[config.mk]
export PLATFORM = asap7
export DESIGN_NAME = aer_bus_arbiter
export DESIGN_NICKNAME = d
export VERILOG_FILES = /design/src/rtl/aer_bus_arbiter.sv
export SDC_FILE = /design/constraint.sdc
export NUM_CORES = 1
export LEC_CHECK = 0
export BUFFER_PORTS_ARGS = -buffer_cell BUFx2_ASAP7_75t_R
export CAP_MARGIN = 30
export CORE_AREA = 2 2 11 11.2
export CORNER = WC
export CTS_BUF_LIST = BUFx8_ASAP7_75t_R
export DETAILED_ROUTE_END_ITERATION = 12
export DIE_AREA = 0 0 13 13.2
export GPL_ROUTABILITY_DRIVEN = 0
export PLACE_DENSITY = 0.44
export SETUP_SLACK_MARGIN = 10.0
export SLEW_MARGIN = 25
export SYNTH_ARGS = -nofsm -noshare
export SYNTH_HDL_FRONTEND = slang
export SYNTH_SLANG_ARGS = --single-unit
export TNS_END_PERCENT = 100
[constraint.sdc]
# times in ps, capacitances in fF
create_clock -name clk -period 350 [get_ports clk]
set_input_delay 17.5 -clock clk [delete_from_list [all_inputs] [get_ports clk]]
set_output_delay 17.5 -clock clk [all_outputs]
set_load 10 [all_outputs]
[src/rtl/aer_bus_arbiter.sv]
// Round-robin arbiter that shares one 4-phase AER bus between four spike event sources.
// Optional handshake watchdog compiled in with `define AER_ARB_TIMEOUT_EN.
module aer_bus_arbiter #(
  parameter int unsigned TIMEOUT_CYCLES = 255,
  parameter int unsigned CNT_W          = 8
) (
  input  logic       clk,
  input  logic       reset,
  input  logic       Ch1Up_In,
  input  logic       Ch1Down_In,
  input  logic       Ch2Up_In,
  input  logic       Ch2Down_In,
  input  logic       aer_ack,
  output logic       aer_req,
  output logic [1:0] aer_addr,
  output logic       busy,
  output logic       event_drop,
  output logic       timeout_err
);

  typedef enum logic [1:0] {S_IDLE, S_REQ, S_REL} state_e;

  state_e     state_q;
  logic [3:0] ev_raw, ev_s1_q, ev_s2_q, ev_prev_q, ev_edge;
  logic       ack_s1_q, ack_s2_q;
  logic [3:0] pend_q, pend_d, pend_clr;
  logic [1:0] ptr_q, win, rr_idx;
  logic       any_pend, grant;
  logic       req_q, drop_q, drop_d, tout_q;
  logic [1:0] addr_q;
  logic       wd_expire;

  // Index = address: {channel, polarity}.
  assign ev_raw = {Ch2Down_In, Ch2Up_In, Ch1Down_In, Ch1Up_In};

  always_ff @(posedge clk or negedge reset) begin
    if (!reset) begin
      ev_s1_q   <= '0;
      ev_s2_q   <= '0;
      ev_prev_q <= '0;
      ack_s1_q  <= 1'b0;
      ack_s2_q  <= 1'b0;
    end else begin
      ev_s1_q   <= ev_raw;
      ev_s2_q   <= ev_s1_q;
      ev_prev_q <= ev_s2_q;
      ack_s1_q  <= aer_ack;
      ack_s2_q  <= ack_s1_q;
    end
  end

  assign ev_edge = ev_s2_q & ~ev_prev_q;

  // Walk downward so the source closest to the pointer is the last (winning) assignment.
  always_comb begin
    win      = ptr_q;
    rr_idx   = ptr_q;
    any_pend = 1'b0;
    for (int i = 3; i >= 0; i--) begin
      rr_idx = ptr_q + 2'(i);
      if (pend_q[rr_idx]) begin
        win      = rr_idx;
        any_pend = 1'b1;
      end
    end
  end

  assign grant    = (state_q == S_IDLE) && any_pend && !ack_s2_q;
  assign pend_clr = grant ? (4'b0001 << win) : 4'b0000;
  // A fresh edge on the source being granted re-arms its flag rather than being lost.
  assign pend_d   = (pend_q & ~pend_clr) | ev_edge;
  assign drop_d   = |(ev_edge & pend_q & ~pend_clr);

`ifdef AER_ARB_TIMEOUT_EN
  localparam logic [CNT_W-1:0] WD_LAST = CNT_W'(TIMEOUT_CYCLES - 1);

  logic [CNT_W-1:0] wd_q;
  logic             state_chg;

  assign wd_expire = (state_q != S_IDLE) && (wd_q == WD_LAST);
  assign state_chg = ((state_q == S_REQ) && ack_s2_q) ||
                     ((state_q == S_REL) && !ack_s2_q) || wd_expire;

  always_ff @(posedge clk or negedge reset) begin
    if (!reset)                             wd_q <= '0;
    else if (state_q == S_IDLE || state_chg) wd_q <= '0;
    else                                    wd_q <= wd_q + CNT_W'(1);
  end
`else
  assign wd_expire = 1'b0;
`endif

  always_ff @(posedge clk or negedge reset) begin
    if (!reset) begin
      state_q <= S_IDLE;
      req_q   <= 1'b0;
      addr_q  <= 2'b00;
      ptr_q   <= 2'b00;
      pend_q  <= '0;
      drop_q  <= 1'b0;
      tout_q  <= 1'b0;
    end else begin
      pend_q <= pend_d;
      drop_q <= drop_d;
      tout_q <= 1'b0;
      case (state_q)
        S_IDLE: if (grant) begin
          state_q <= S_REQ;
          req_q   <= 1'b1;
          addr_q  <= win;
          ptr_q   <= win + 2'd1;
        end
        S_REQ: begin
          if (ack_s2_q) begin
            req_q   <= 1'b0;
            state_q <= S_REL;
          end else if (wd_expire) begin
            req_q   <= 1'b0;
            state_q <= S_IDLE;
            tout_q  <= 1'b1;
          end
        end
        S_REL: begin
          if (!ack_s2_q) begin
            state_q <= S_IDLE;
          end else if (wd_expire) begin
            state_q <= S_IDLE;
            tout_q  <= 1'b1;
          end
        end
        default: state_q <= S_IDLE;
      endcase
    end
  end

  assign aer_req    = req_q;
  assign aer_addr   = addr_q;
  assign busy       = (state_q != S_IDLE);
  assign event_drop = drop_q;
`ifdef AER_ARB_TIMEOUT_EN
  assign timeout_err = tout_q;
`else
  assign timeout_err = 1'b0;
`endif

endmodule

## Word-level counts from Yosys, hierarchy flattened

Cells that the tools add are included.

| word-level totals | value |
|---|---|
| output and inout port bits | 6 |
| logic and storage cells | 66 |
| input bits | 7 |
| flip-flop bits (word level) | 26 |

| operators by class | value |
|---|---|
| $lt $le $gt $ge | 4 |
| $add $sub $neg | 4 |
| shift operators | 1 |
| bitwise logic cells | 7 |
| multiplexer cells | 24 |
| equality and inequality tests | 5 |
| reductions and logical operators | 10 |

Operator list:

| cell | number |
|---|---|
| $and A4 B4 Y4 | 4 |
| $mux W2 | 7 |
| $lt A2 B3 Y1 const B | 4 |
| $mux W1 | 10 |
| $bmux W1 S2 | 4 |
| $not A4 Y4 | 2 |
| $ne A2 B2 Y1 const B | 3 |
| $pmux W2 S3 | 1 |
| $reduce_and A3 Y1 | 2 |
| $add A2 B1 Y2 const B | 2 |
| $add A2 B2 Y2 const B | 2 |
| $mux W4 | 1 |
| $or A4 B4 Y4 | 1 |
| $reduce_bool A2 Y1 | 2 |
| $reduce_or A4 Y1 | 1 |
| $shl A1 B2 Y4 const A | 1 |
| $eq A2 B1 Y1 const B | 1 |
| $eq A2 B2 Y1 const B | 1 |
| $logic_and A1 B1 Y1 | 2 |
| $logic_not A2 Y1 | 1 |
| $pmux W1 S2 | 1 |
| $reduce_and A2 Y1 | 1 |
| $logic_not A1 Y1 | 1 |

## Depth between registers and ports, before layout

Gate-level depths: netlist of the first run.

| depth | value |
|---|---|
| depth after elaboration | 13 |
| gate-level depth with buffers | 6 |
| gate-level depth less buffers | 5 |

## Least setup slack after synthesis of the first run

Ideal clock, no wire load.

| timing | value |
|---|---|
| path type | register to register |
| start point | register state_q[1] |
| end point | register pend_q[0] |
| data arrival time | 394.4 ps |
| cell stages (with the launch flop) | 6 |
| slack | -79.8 ps |
| data required time | 314.6 ps |
| path buffers | 1 |
| period minus slack after synthesis | 429.8 ps |
| library setup time | 35.4 ps |
| cells stage by stage | DFFASRHQNx1 -> NAND2x1 -> OR3x1 -> BUFx2 -> OR3x1 -> AO22x1 |

| between the ends | value |
|---|---|
| cells in the longest elaborated chain, start to end | 7 |

RTL lines:

| what | RTL line | source |
|---|---|---|
| start, declared | 23 | `state_e state_q;` |
| start signal, assigned | 95 | `state_q <= S_IDLE;` |
| start signal, assigned | 108 | `state_q <= S_REQ;` |
| start signal, assigned | 116 | `state_q <= S_REL;` |
| $logic_not A2 Y1 | 68 | `assign grant = (state_q == S_IDLE) && any_pend && !ack_s2_q;` |
| $logic_and A1 B1 Y1 (2 in series) | 68 |  |
| $mux W4 | 69 | `assign pend_clr = grant ? (4'b0001 << win) : 4'b0000;` |
| $not A4 Y4 | 71 | `assign pend_d = (pend_q & ~pend_clr) \| ev_edge;` |
| $and A4 B4 Y4 | 71 |  |
| $or A4 B4 Y4 | 71 |  |
| via pend_d[0] | 26 | `logic [3:0] pend_q, pend_d, pend_clr;` |
| end signal, assigned | 103 | `pend_q <= pend_d;` |
| end, declared | 26 |  |

The timed path passes the listed nets, and every way through them passes these cells.
A chain may end at the register's enable or synchronous reset.

## Worst setup path in the final report of the first run

| timing | value |
|---|---|
| start point | register pend_q[2] |
| end point | register drop_q, in the netlist event_drop |

| between the ends | value |
|---|---|
| cells in the longest elaborated chain, start to end | 12 |
| elaborated cells between the ends (all ways) | 24 |
| classes of those cells | shift: 1; mux: 17; bitwise: 3; reduce/logical: 3 |

RTL lines:

| what | RTL line | source |
|---|---|---|
| $bmux W1 S2 | 61 | `if (pend_q[rr_idx]) begin` |
| $mux W1 (not written as such) | 61 |  |
| $mux W1 (4 in series) | 61 |  |
| $logic_and A1 B1 Y1 (2 in series) | 68 |  |
| $mux W4 | 69 |  |
| $not A4 Y4 | 72 | `assign drop_d = \|(ev_edge & pend_q & ~pend_clr);` |
| $and A4 B4 Y4 (*) | 72 |  |
| $reduce_or A4 Y1 (*) | 72 |  |
| via drop_d | 29 | `logic req_q, drop_q, drop_d, tout_q;` |
| end signal, assigned | 104 | `drop_q <= drop_d;` |
| end, declared | 29 |  |

The timed path passes the listed nets; every way through them passes the cells marked *. The select of a mux whose other input is x is not followed.

==> results of run 1 <==
[layout by cell type, fill, tap and decap left out, drive strengths merged]
cell type	netlist	routed
BUF	5	51
OR3	5	5
NOR3	1	1
OR4	1	1
OAI22	1	1
TIEHI	1	26
OAI21	1	1
INV	23	23
XOR2	1	1
OA21	5	5
AOI21	2	2
DFFASRHQN	26	26
NAND2	6	6
AOI22	1	1
AO221	3	3
AO22	4	4
AO31	1	1
NOR2	2	2
AO21	3	3
XNOR2	1	1
AND4	2	2
OA211	3	3
AO32	1	1
OA31	3	3
AND2	4	4
TIELO	1	1
AND3	5	5
[flip-flops by register name (all words and copies together), names as in the netlist, 2 cells and up]
name / flops
aer_addr: 2
ev_prev_q: 4
ev_s1_q: 4
ev_s2_q: 4
pend_q: 4
ptr_q: 2
state_q: 2
[power by group through the flow]
stage	clock network, µW	registers, µW	logic, µW
2_1_floorplan	0	91.8	117
3_3_place_gp	0	91.3	153
3_5_place_dp	0	91.6	154
4_1_cts	52.0	89.4	167
5_1_grt	53.9	90.3	176
6_report	51.3	89.3	169
[logic make-up after synthesis]
logic type,count (synthesis),synth area share
DFF,26,0.550
xor gates and xnor gates,2,0.0179
AOI/OAI and AO/OA,28,0.208
other,2,0.00488
buffers and inverters,28,0.0854
and+or+nand+nor,26,0.133
[path summary, 6_finish.rpt]
check | from | to | slack [ps] | cells past startpoint
setup reg to reg | pend_q[2]$_DFF_PN0_ | event_drop$_DFF_PN0_ | -41 | 6
hold / removal | reset | ev_s1_q[3]$_DFF_PN0_ | 2 | 2
min in group clk | Ch1Up_In | ev_s1_q[0]$_DFF_PN0_ | 3 | 3
setup / recovery | pend_q[2]$_DFF_PN0_ | event_drop$_DFF_PN0_ | -41 | 6
max in group asynchronous | reset | pend_q[1]$_DFF_PN0_ | 309 | 2
hold reg to reg | ev_s1_q[3]$_DFF_PN0_ | ev_s2_q[3]$_DFF_PN0_ | 67 | 1
[area by class of cell]
type	count	share of cell area
Clock buffer	4	0.0277
Inverter	23	0.0404
Multi-Input combinational cell	56	0.269
Sequential cell	26	0.390
Tap cell	66	0.0762
Tie cell	27	0.0467
Timing Repair Buffer	47	0.150
[layer usage]
metal  wire, µm  global-route usage
M2          127              0.0483
M3          164              0.0506
M4           20             0.00938
M5            5             0.00698
M6            0                   0
M7            0                   0
[per-stage QoR]
step / hold slack (ps) / setup slack (ps) / util
5_1_grt: 1.58 / -48.5 / 0.318
6_report: 1.58 / -41.2 / 0.318
4_1_cts: 2.04 / -40.0 / 0.317
2_1_floorplan: -10.7 / -38.0 / -
3_3_place_gp: 24.4 / -44.2 / 0.291
3_5_place_dp: 24.5 / -45.9 / 0.291
[what timing repair did]
action                                  4_1_cts  5_1_grt
setup buffers                                 4        0
pin swaps                                     3        3
resized for setup                             5        3
endpoints found under the hold margin        31        0
hold buffers                                 11        0
endpoints found under the setup margin        9        9
==> results.txt, run 1 <==
The net load switching power came out at 119 µW. The run gives 310 µW as the total design power. Clock latency on the worst-skew pair, taken at its later pin, is 66 ps. Measured along the y axis, the die boundary spans 13.2 µm. Input and output buffers added on the ports amount to 11. For the share of power burned in the clock network, the log shows 0.166. For the unique cell type count in the Yosys netlist, the log shows 29. The post-CTS clock slew at the launch and capture registers of the worst setup and hold paths was 27 ps; the number of maximum-capacitance constraint violations was 0. In this run the count of I/O pins placed on the die edge is 13. The logs give 26 for the number of sinks driven by the clock tree and 318 µm for the sum of routed wire length over all layers.

The worst setup path is launched from a flop. Effective utilization at floorplan: 0.226. The number of nets at the end of the flow was 191. Setup repair after global routing could not meet its margin everywhere. Fraction of the yosys area taken by sequential cells: 0.550.

The detailed placer's ending HPWL is 247 µm, and the global-route wire length before repair is 539 µm. Before antenna repair, the detailed router went through 3 iterations. The depth of the CTS H-tree is 1, and the final setup skew is 3.78 ps. The power density normalized to cell area is 12,300 nW/µm². The proportion of layout cells with a drive suffix above 1 was 0.415. Counting the fill cells in the layout gives 374. The worst min-delay path class is in2async.

The final critical-path setup slack is -41.2 ps, and the synthesized area is 17.9 µm². STA puts the critical path data required time at 409 ps. Once detail routing completed, the nets flagged for antenna violations numbered 0. TritonCTS built the clock tree. Excluding fillers, the count of instances in the completed layout stands at 249. The number of antenna diodes in the final layout is 0. Summing over every cut layer, the via total after detailed routing is 1,234. The logs give 3530 µV for the peak supply drop and 450 ps for the arrival time at the worst endpoint.

The number of CTS-inserted buffers is 3, and the share of the cycle needed by the critical path after routing is 1.12. For the combinational fraction of design power, the log shows 0.546. For the total placed instance area, the log shows 23.1 µm².

The number of synthesized register bits is 26, and the total internal power is 191 µW. The tools report the number of rows created at floorplan as 33. The kind of cell adding the most delay to the critical path was simple AND/OR/NAND/NOR gates. The most numerous cell in the Yosys netlist is DFFASRHQNx1. By area the synthesized netlist is led by DFFASRHQNx1 (55%), INVx1 (5.4%), OA31x2 (3.7%). For this run, the leading register cell type out of synthesis is DFFASRHQNx1. The tools report the capturing element type of the critical path as a flop.

Global routing finished with a remaining overflow of 0. The core region is 79.4 µm². After detailed routing, the average wire length per cell comes to 1.28 µm.

In this run the horizontal extent of the chip is 13 µm. The number of global-route vias before repair came out at 1,231. The die covers 172 µm².

The count of mapped cells out of synthesis was 112; the setup violation total in the final timing report was 9. The count of final max-slew check failures was 0. Timing would allow up to 2560 MHz. For this run, the slowest stage of the critical path takes 106 ps.

The all-layer global routing usage was 0.0238; the hold violation count in the final report was 0. The largest buffer count on any clock path came out at 2. Most area-hungry cell type in the Yosys netlist: DFFASRHQNx1.

The fraction of power spent switching nets is 0.383. The flow ran to the end, but the final reports show violations. The total area of sequential cells came out at 9.86 µm². Cell with the biggest individual delay on the critical path: DFFASRHQNx1. For this run, design rule violations remaining after detail routing come to 0.

The sequential fraction of design power is 0.288. CTS placed an instance of BUFx8 at the clock tree root. The area growth from synthesis to final layout was 41.0%; the final instance area was 25.3 µm². The mean instance size in the synthesized netlist was 0.160 µm²; the count of synthesis-stage warnings from yosys was 1. The number of placed instances, taps included came out at 230. The async set or reset register ratio after synthesis came out at 1.00. After detailed routing, the number of vias per cell comes to 4.96. Type of the worst setup path: reg2reg. For the finished layout, the period the worst path requires is 391 ps. The maximum number of pins on one net before global-route repair was 27. For this block, the initial DRC count from the detailed router was 21. Sorting the synthesized cells by how often they occur yields DFFASRHQNx1 (26), INVx1 (22), NAND2x1 (6).

The logs give 6.79 µm² for the area of combinational cells with multiple inputs and 0.458 for the worst slew margin relative to its limit. The critical path buffer and inverter count is 1, and the final total negative setup slack is -170 ps. Summed over all cells, the static leakage comes to 0.228 µW. At the pin with the least slew margin, the transition time is 174 ps.

The critical path goes through BUFx3 > NAND2x1 > OA211x2 > OR3x2 > AO221x1 > OR4x1. The final reports fail on negative setup slack. The top-area cell type share of the netlist area is 0.550. Of all nets on the critical path, the largest fanout is 6.
No activity file was read; power rests on OpenSTA's default activity.
==> run 2, diff against run 1 <==
--- a/config.mk
+++ b/config.mk
@@ -13,7 +13,7 @@
 export DETAILED_ROUTE_END_ITERATION = 12
 export DIE_AREA = 0 0 13 13.2
 export GPL_ROUTABILITY_DRIVEN = 0
-export PLACE_DENSITY = 0.44
+export PLACE_DENSITY_LB_ADDON = 0.3
 export SETUP_SLACK_MARGIN = 10.0
 export SLEW_MARGIN = 25
 export SYNTH_ARGS = -nofsm -noshare
==> constraint.sdc (replaced) <==
# times in ps, capacitances in fF
create_clock -name clk -period 489 [get_ports clk]
set_input_delay 24.45 -clock clk [delete_from_list [all_inputs] [get_ports clk]]
set_output_delay 24.45 -clock clk [all_outputs]
set_load 10 [all_outputs]
==> results.txt, run 2 (synthesized netlist as in run 1, its figures left out) <==
The count of final max-slew check failures is 0, and the overall die area is 172 µm². The tools report the hold violation count in the final report as 0. Once the clock tree was built, the setup fixing pass inserted 0 buffers. The number of remaining DRC errors is 0, and the average wire per cell in the routed design is 1.28 µm. The utilization after layout is 0.286, and the number of buffers inserted by port buffering is 11. Clock tree synthesis selected as its root buffer the cell BUFx8. On the final layout, the worst hold slack is 8.27 ps. Setup violations remaining at the end of the flow were counted as 0. In this run the vertical extent of the chip is 13.2 µm. The pre-CTS worst setup slack was 78.0 ps. In this design, the stage delay of the slowest critical-path cell is 132 ps. The logs give 0.0203 for the all-layer global routing usage and 0 for the sum of overflow across all layers after global routing.

Core area: 79.4 µm². The final total negative setup slack is 0 ps. The signal on the critical path passes through AND4x1 > OR3x1 > BUFx2 > OA31x2 > OR4x1.

The run gives 2 as the detailed-router iteration count before antenna repair. For this design the static power due to leakage is 0.172 µW. For this design, the slowest cell found on the critical path is DFFASRHQNx1. Max-cap violations in this run came to 0. The number of fill cells came out at 375. STA puts the critical path data required time at 530 ps. The post-cts gate resize count came out at 0. The logs give 2420 MHz for the timing-limited maximum frequency and 22.7 µm² for the final instance area. For this design, the sink count on the clock tree is 26. For the number of global-route vias before repair, the log shows 984. Power spread over the standard cell area amounts to 8330 nW/µm². Setup repair after global routing left no endpoint under its margin. The first global-routing pass estimated 449 µm of wire. The die width was 13 µm. The tools report the startpoint class of the critical path as a flop. Clock-pin slew was measured on the worst setup and hold paths at 28 ps. Final period demand of the worst path: 414 ps. The floorplan has 33 rows. TritonCTS built the clock tree.

The tools report the capturing element type of the critical path as a flop. For the number of antenna-violating nets in the routed design, the log shows 0. The critical path buffer and inverter count is 1. The number of I/O pins was 13; the mean number of vias per cell was 4.95. The proportion of layout cells with a drive suffix above 1 is 0.289.

The library cells used most frequently in the layout, excluding fill and tap cells, are DFFASRHQNx1 (26), TIEHIx1 (26), BUFx2 (23), INVx1 (22), NAND2x1 (6). The post-cts hold buffer count is 11. Effective utilization at floorplan: 0.226. The wire-length estimate of the detail-placed layout is 214 µm.

The area of combinational cells with multiple inputs came out at 6.44 µm². Clock skew on the completed layout was measured at 3.42 ps. Entering global routing, the biggest net connects 27 pins. The setup path with the least slack is of type reg2reg. The number of CTS-inserted buffers is 3, and the arrival time at the worst endpoint is 455 ps. The net count of the finished layout is 167. The final critical-path setup slack came out at 75.2 ps. The flow ran to the end, and the final reports show no timing, DRC or antenna violations. The tools report the sum of routed wire length over all layers as 288 µm. In the final layout, flip-flops and latches occupy 9.86 µm². The worst-margin pin slew is 170 ps.

Across the VDD grid, the largest voltage drop is 1720 µV. The repair_antennas step left the layout with diodes totalling 0. In this run the worst path has a maximum fanout of 13. The first routing iteration left 30 violations. The share of the cycle needed by the critical path after routing was 0.846.

The min-delay analysis places its worst path in the category in2reg. Detailed routing inserted a total of 1,113 vias. The worst slew margin relative to its limit is 0.467.

In this run the deepest clock path goes through 2 buffers. Compared with the post-synthesis result, the final layout area differs by 26.7%. Clock latency on the worst-skew pair, taken at its later pin, is 66 ps.

The tools report the depth of the CTS H-tree as 1. The cell family contributing the most delay on the critical path is simple AND/OR/NAND/NOR gates. The tools report the total placed instance area as 21.3 µm².
## run 2: changes by cell type in the layout (fill, tap and decap cells not counted), moves of 2 or more
| cell | change |
|---|---|
| BUFx2 | -15 |
| BUFx3 | -5 |
| BUFx6f | -4 |
| NAND2x1 | +2 |
| NAND2x2 | -2 |
## run 2: final timing paths
| kind | startpoint | end | slack [ps] | cells past startpoint |
|---|---|---|---|---|
| setup / recovery | pend_q[3]$_DFF_PN0_ | event_drop$_DFF_PN0_ | 75 | 5 |
| hold / removal | Ch2Down_In | ev_s1_q[3]$_DFF_PN0_ | 8 | 3 |
| setup reg to reg | pend_q[3]$_DFF_PN0_ | event_drop$_DFF_PN0_ | 75 | 5 |
| hold reg to reg | ev_s1_q[3]$_DFF_PN0_ | ev_s2_q[3]$_DFF_PN0_ | 67 | 1 |
| max in group asynchronous | reset | ev_prev_q[1]$_DFF_PN0_ | 444 | 2 |
| min in group asynchronous | reset | aer_addr[0]$_DFFE_PN0P_ | 9 | 2 |
## run 2: power breakdown
group,total [µW],internal [µW],switching (µW)
Clock,32.9,17.1,15.8
Combinational,87.2,37.4,49.7
Sequential,69.1,56.9,12.1
## run 2: layout make-up
class	count	area share
sequential	26	0.434
multi-input combinational	56	0.284
tap	66	0.0848
timing repair buffer	23	0.0739
tie	27	0.0520
inverter	23	0.0450
clock buffer	3	0.0231
clock inverter	1	0.00321
## run 2: worst register-to-register path, stage by stage (launching register included)
cell	delay, ps
DFFASRHQNx1	132
AND4x1	76
OR3x1	37
BUFx2	61
OA31x2	58
OR4x1	25
## run 2: layer usage
metal  global-route usage  part of all wire  wire, µm  vias to the layer above
M3                 0.0388              0.47       135                       45
M1                      -                 -         -                      438
M2                 0.0424              0.41       119                      621
M5                0.00465             0.014         4                        0
M7                      0                 0         0                        -
M6                      0                 0         0                        0
M4                 0.0136              0.10        29                        9
## run 2: stage by stage
step	cells	power [µW]
after global placement	210	157
final	225	189
after floorplan	137	148
after detailed placement	210	157
after global routing	225	196
after CTS	225	191
==> run 3, diff against run 2 <==
==> constraint.sdc (replaced) <==
# times in ps, capacitances in fF
create_clock -name clk -period 370 [get_ports clk]
set_input_delay 18.5 -clock clk [delete_from_list [all_inputs] [get_ports clk]]
set_output_delay 18.5 -clock clk [all_outputs]
set_load 10 [all_outputs]
==> results.txt, run 3 (synthesized netlist as in run 1, its figures left out) <==
The run finished, with violations left. The final reports fail on negative setup slack. The detailed placer's ending HPWL came out at 238 µm. The run gives 2.55 ps as the worst hold margin. STA classifies the critical path endpoint as a flop.

The count of nets left with antenna violations once routing finished came out at 0. Data arrives at the worst endpoint at 443 ps. The clock passes through at most 2 buffers.

The core region is 79.4 µm². The run gives 428 ps as the data required time at the worst endpoint. The count of final max-slew check failures was 0; the average wire per cell in the routed design was 1.22 µm. The proportion of layout cells with a drive suffix above 1 works out to 0.397.

The later pin in the worst-skew pair is clocked with a latency of 65 ps. 13 I/O pins were placed. The sum of overflow across all layers after global routing is 0, and the number of remaining DRC errors is 0.

The number of buffers inserted by port buffering is 11. Entering global routing, the biggest net connects 27 pins. The detailed router placed 1,228 vias in this run. For this run, the post-layout net count is 192.

TritonCTS built the clock tree. The floorplan has 33 rows. Area growth from synthesis to final layout: 38.3%.

The highest fanout seen on the critical path was 6; the peak supply drop was 2330 µV. The share of the cycle needed by the critical path after routing works out to 1.04. Power spread over the standard cell area amounts to 11,200 nW/µm². In the routed layout, each cell is associated on average with a via count of 4.91.

The all-layer global routing usage is 0.0226, and the detailed-router iteration count before antenna repair is 3. Setup repair after global routing could not meet its margin everywhere. DRC marker count from the first detailed-route iteration: 56. The sum of routed wire length over all layers was 305 µm; the number of CTS-inserted buffers was 3.

The number of antenna diodes in the final layout is 0. The worst setup path is of the reg2reg kind. For this run, the top clock speed supported by timing is 2600 MHz.

After clock tree synthesis, the clock-pin slew on the worst setup and hold paths is 26 ps. Subtracting the final worst setup slack from the clock period gives 385 ps. For the final critical-path setup slack, the log shows -15.2 ps. The worst min-delay path class was in2async.

Across the run, the number of max-cap violations was 0. The tools report the startpoint class of the critical path as a flop. After detailed placement, the design holds a cell count of 231. The pre-CTS worst setup slack is -19.8 ps, and the overall die area is 172 µm². The hold violation count in the final report came out at 0. The top cell types in the final layout, fill and taps aside, are BUFx2 (39), DFFASRHQNx1 (26), TIEHIx1 (26), INVx1 (22), BUFx3 (9).

For the final database, setup skew stands at 2.73 ps. For the depth of the CTS H-tree, the log shows 1. The floorplan die height is 13.2 µm. After layout, the design draws a total of 278 µW.

The clock root buffer is BUFx8. The clock net in this run drives a total of 26 sinks. For this design the static power due to leakage is 0.216 µW. From left edge to right edge, the die measures 13 µm. The tools report the worst slew margin relative to its limit as 0.465. Leaving out fill and tap cells, the most frequent cell in the layout is BUFx2. The tools report the number of global-route vias before repair as 1,098. The final cell count without fillers is 250, and the worst-margin pin slew is 171 ps. Global-route wire length before repair: 507 µm. The logs give 0.226 for the effective utilization at floorplan and 2 for the setup violation total in the final timing report. For the final total negative setup slack, the log shows -17.0 ps.
run 3: worst paths after layout:
kind / to / from / slack, ps / depth (start not counted)
setup / recovery: event_drop$_DFF_PN0_ / pend_q[1]$_DFF_PN0_ / -15 / 5
hold / removal: ev_s1_q[1]$_DFF_PN0_ / reset / 3 / 2
setup reg to reg: event_drop$_DFF_PN0_ / pend_q[1]$_DFF_PN0_ / -15 / 5
hold reg to reg: ev_s2_q[3]$_DFF_PN0_ / ev_s1_q[3]$_DFF_PN0_ / 67 / 1
max in group asynchronous: ptr_q[0]$_DFFE_PN0P_ / reset / 328 / 2
min in group clk: ack_s1_q$_DFF_PN0_ / aer_ack / 4 / 3
run 3: report_power, final:
group | internal (µW) | total (µW) | switching, µW
Clock | 22.5 | 42.2 | 19.6
Sequential | 75.3 | 84.3 | 8.96
Combinational | 70.3 | 151 | 80.9
Total | 168 | 278 | 109
run 3: per-layer routing:
layer,global-route usage,vias to the layer above,routed length (µm)
M1,-,488,-
M2,0.0493,668,120
M3,0.0442,63,152
M4,0.00985,9,25
M5,0.00698,0,6
M6,0,0,0
M7,0,-,0
run 3: area by class of cell:
class | count | area (µm²)
flip-flops and latches | 26 | 9.86
well taps | 66 | 1.92
fillers | 383 | 54.6
multi-input cells | 56 | 6.58
tie cells | 27 | 1.18
inverters | 23 | 1.02
clock inverters | 1 | 0.0729
repair buffers | 48 | 3.63
clock buffers | 3 | 0.525
run 3: repair_timing:
action                                  CTS  global route
endpoints found under the setup margin    9             9
setup buffers                             4             0
hold buffers                             11             0
pin swaps                                 1             8
hold endpoints to repair                 31             0
gates resized for setup                   0             2
run 3: critical path, cell delays in order (launching register included):
cell and delay [ps]:
DFFASRHQNx1 104, BUFx3 45, OA211x2 57, OR3x1 66
AO221x1 54, OR4x1 51
run 3: through the flow:
stage                util  cell area [µm²]
floorplan               -             19.2
global placement    0.290             23.0
detailed placement  0.290             23.0
CTS                 0.312             24.8
global route        0.312             24.8
finish              0.312             24.8
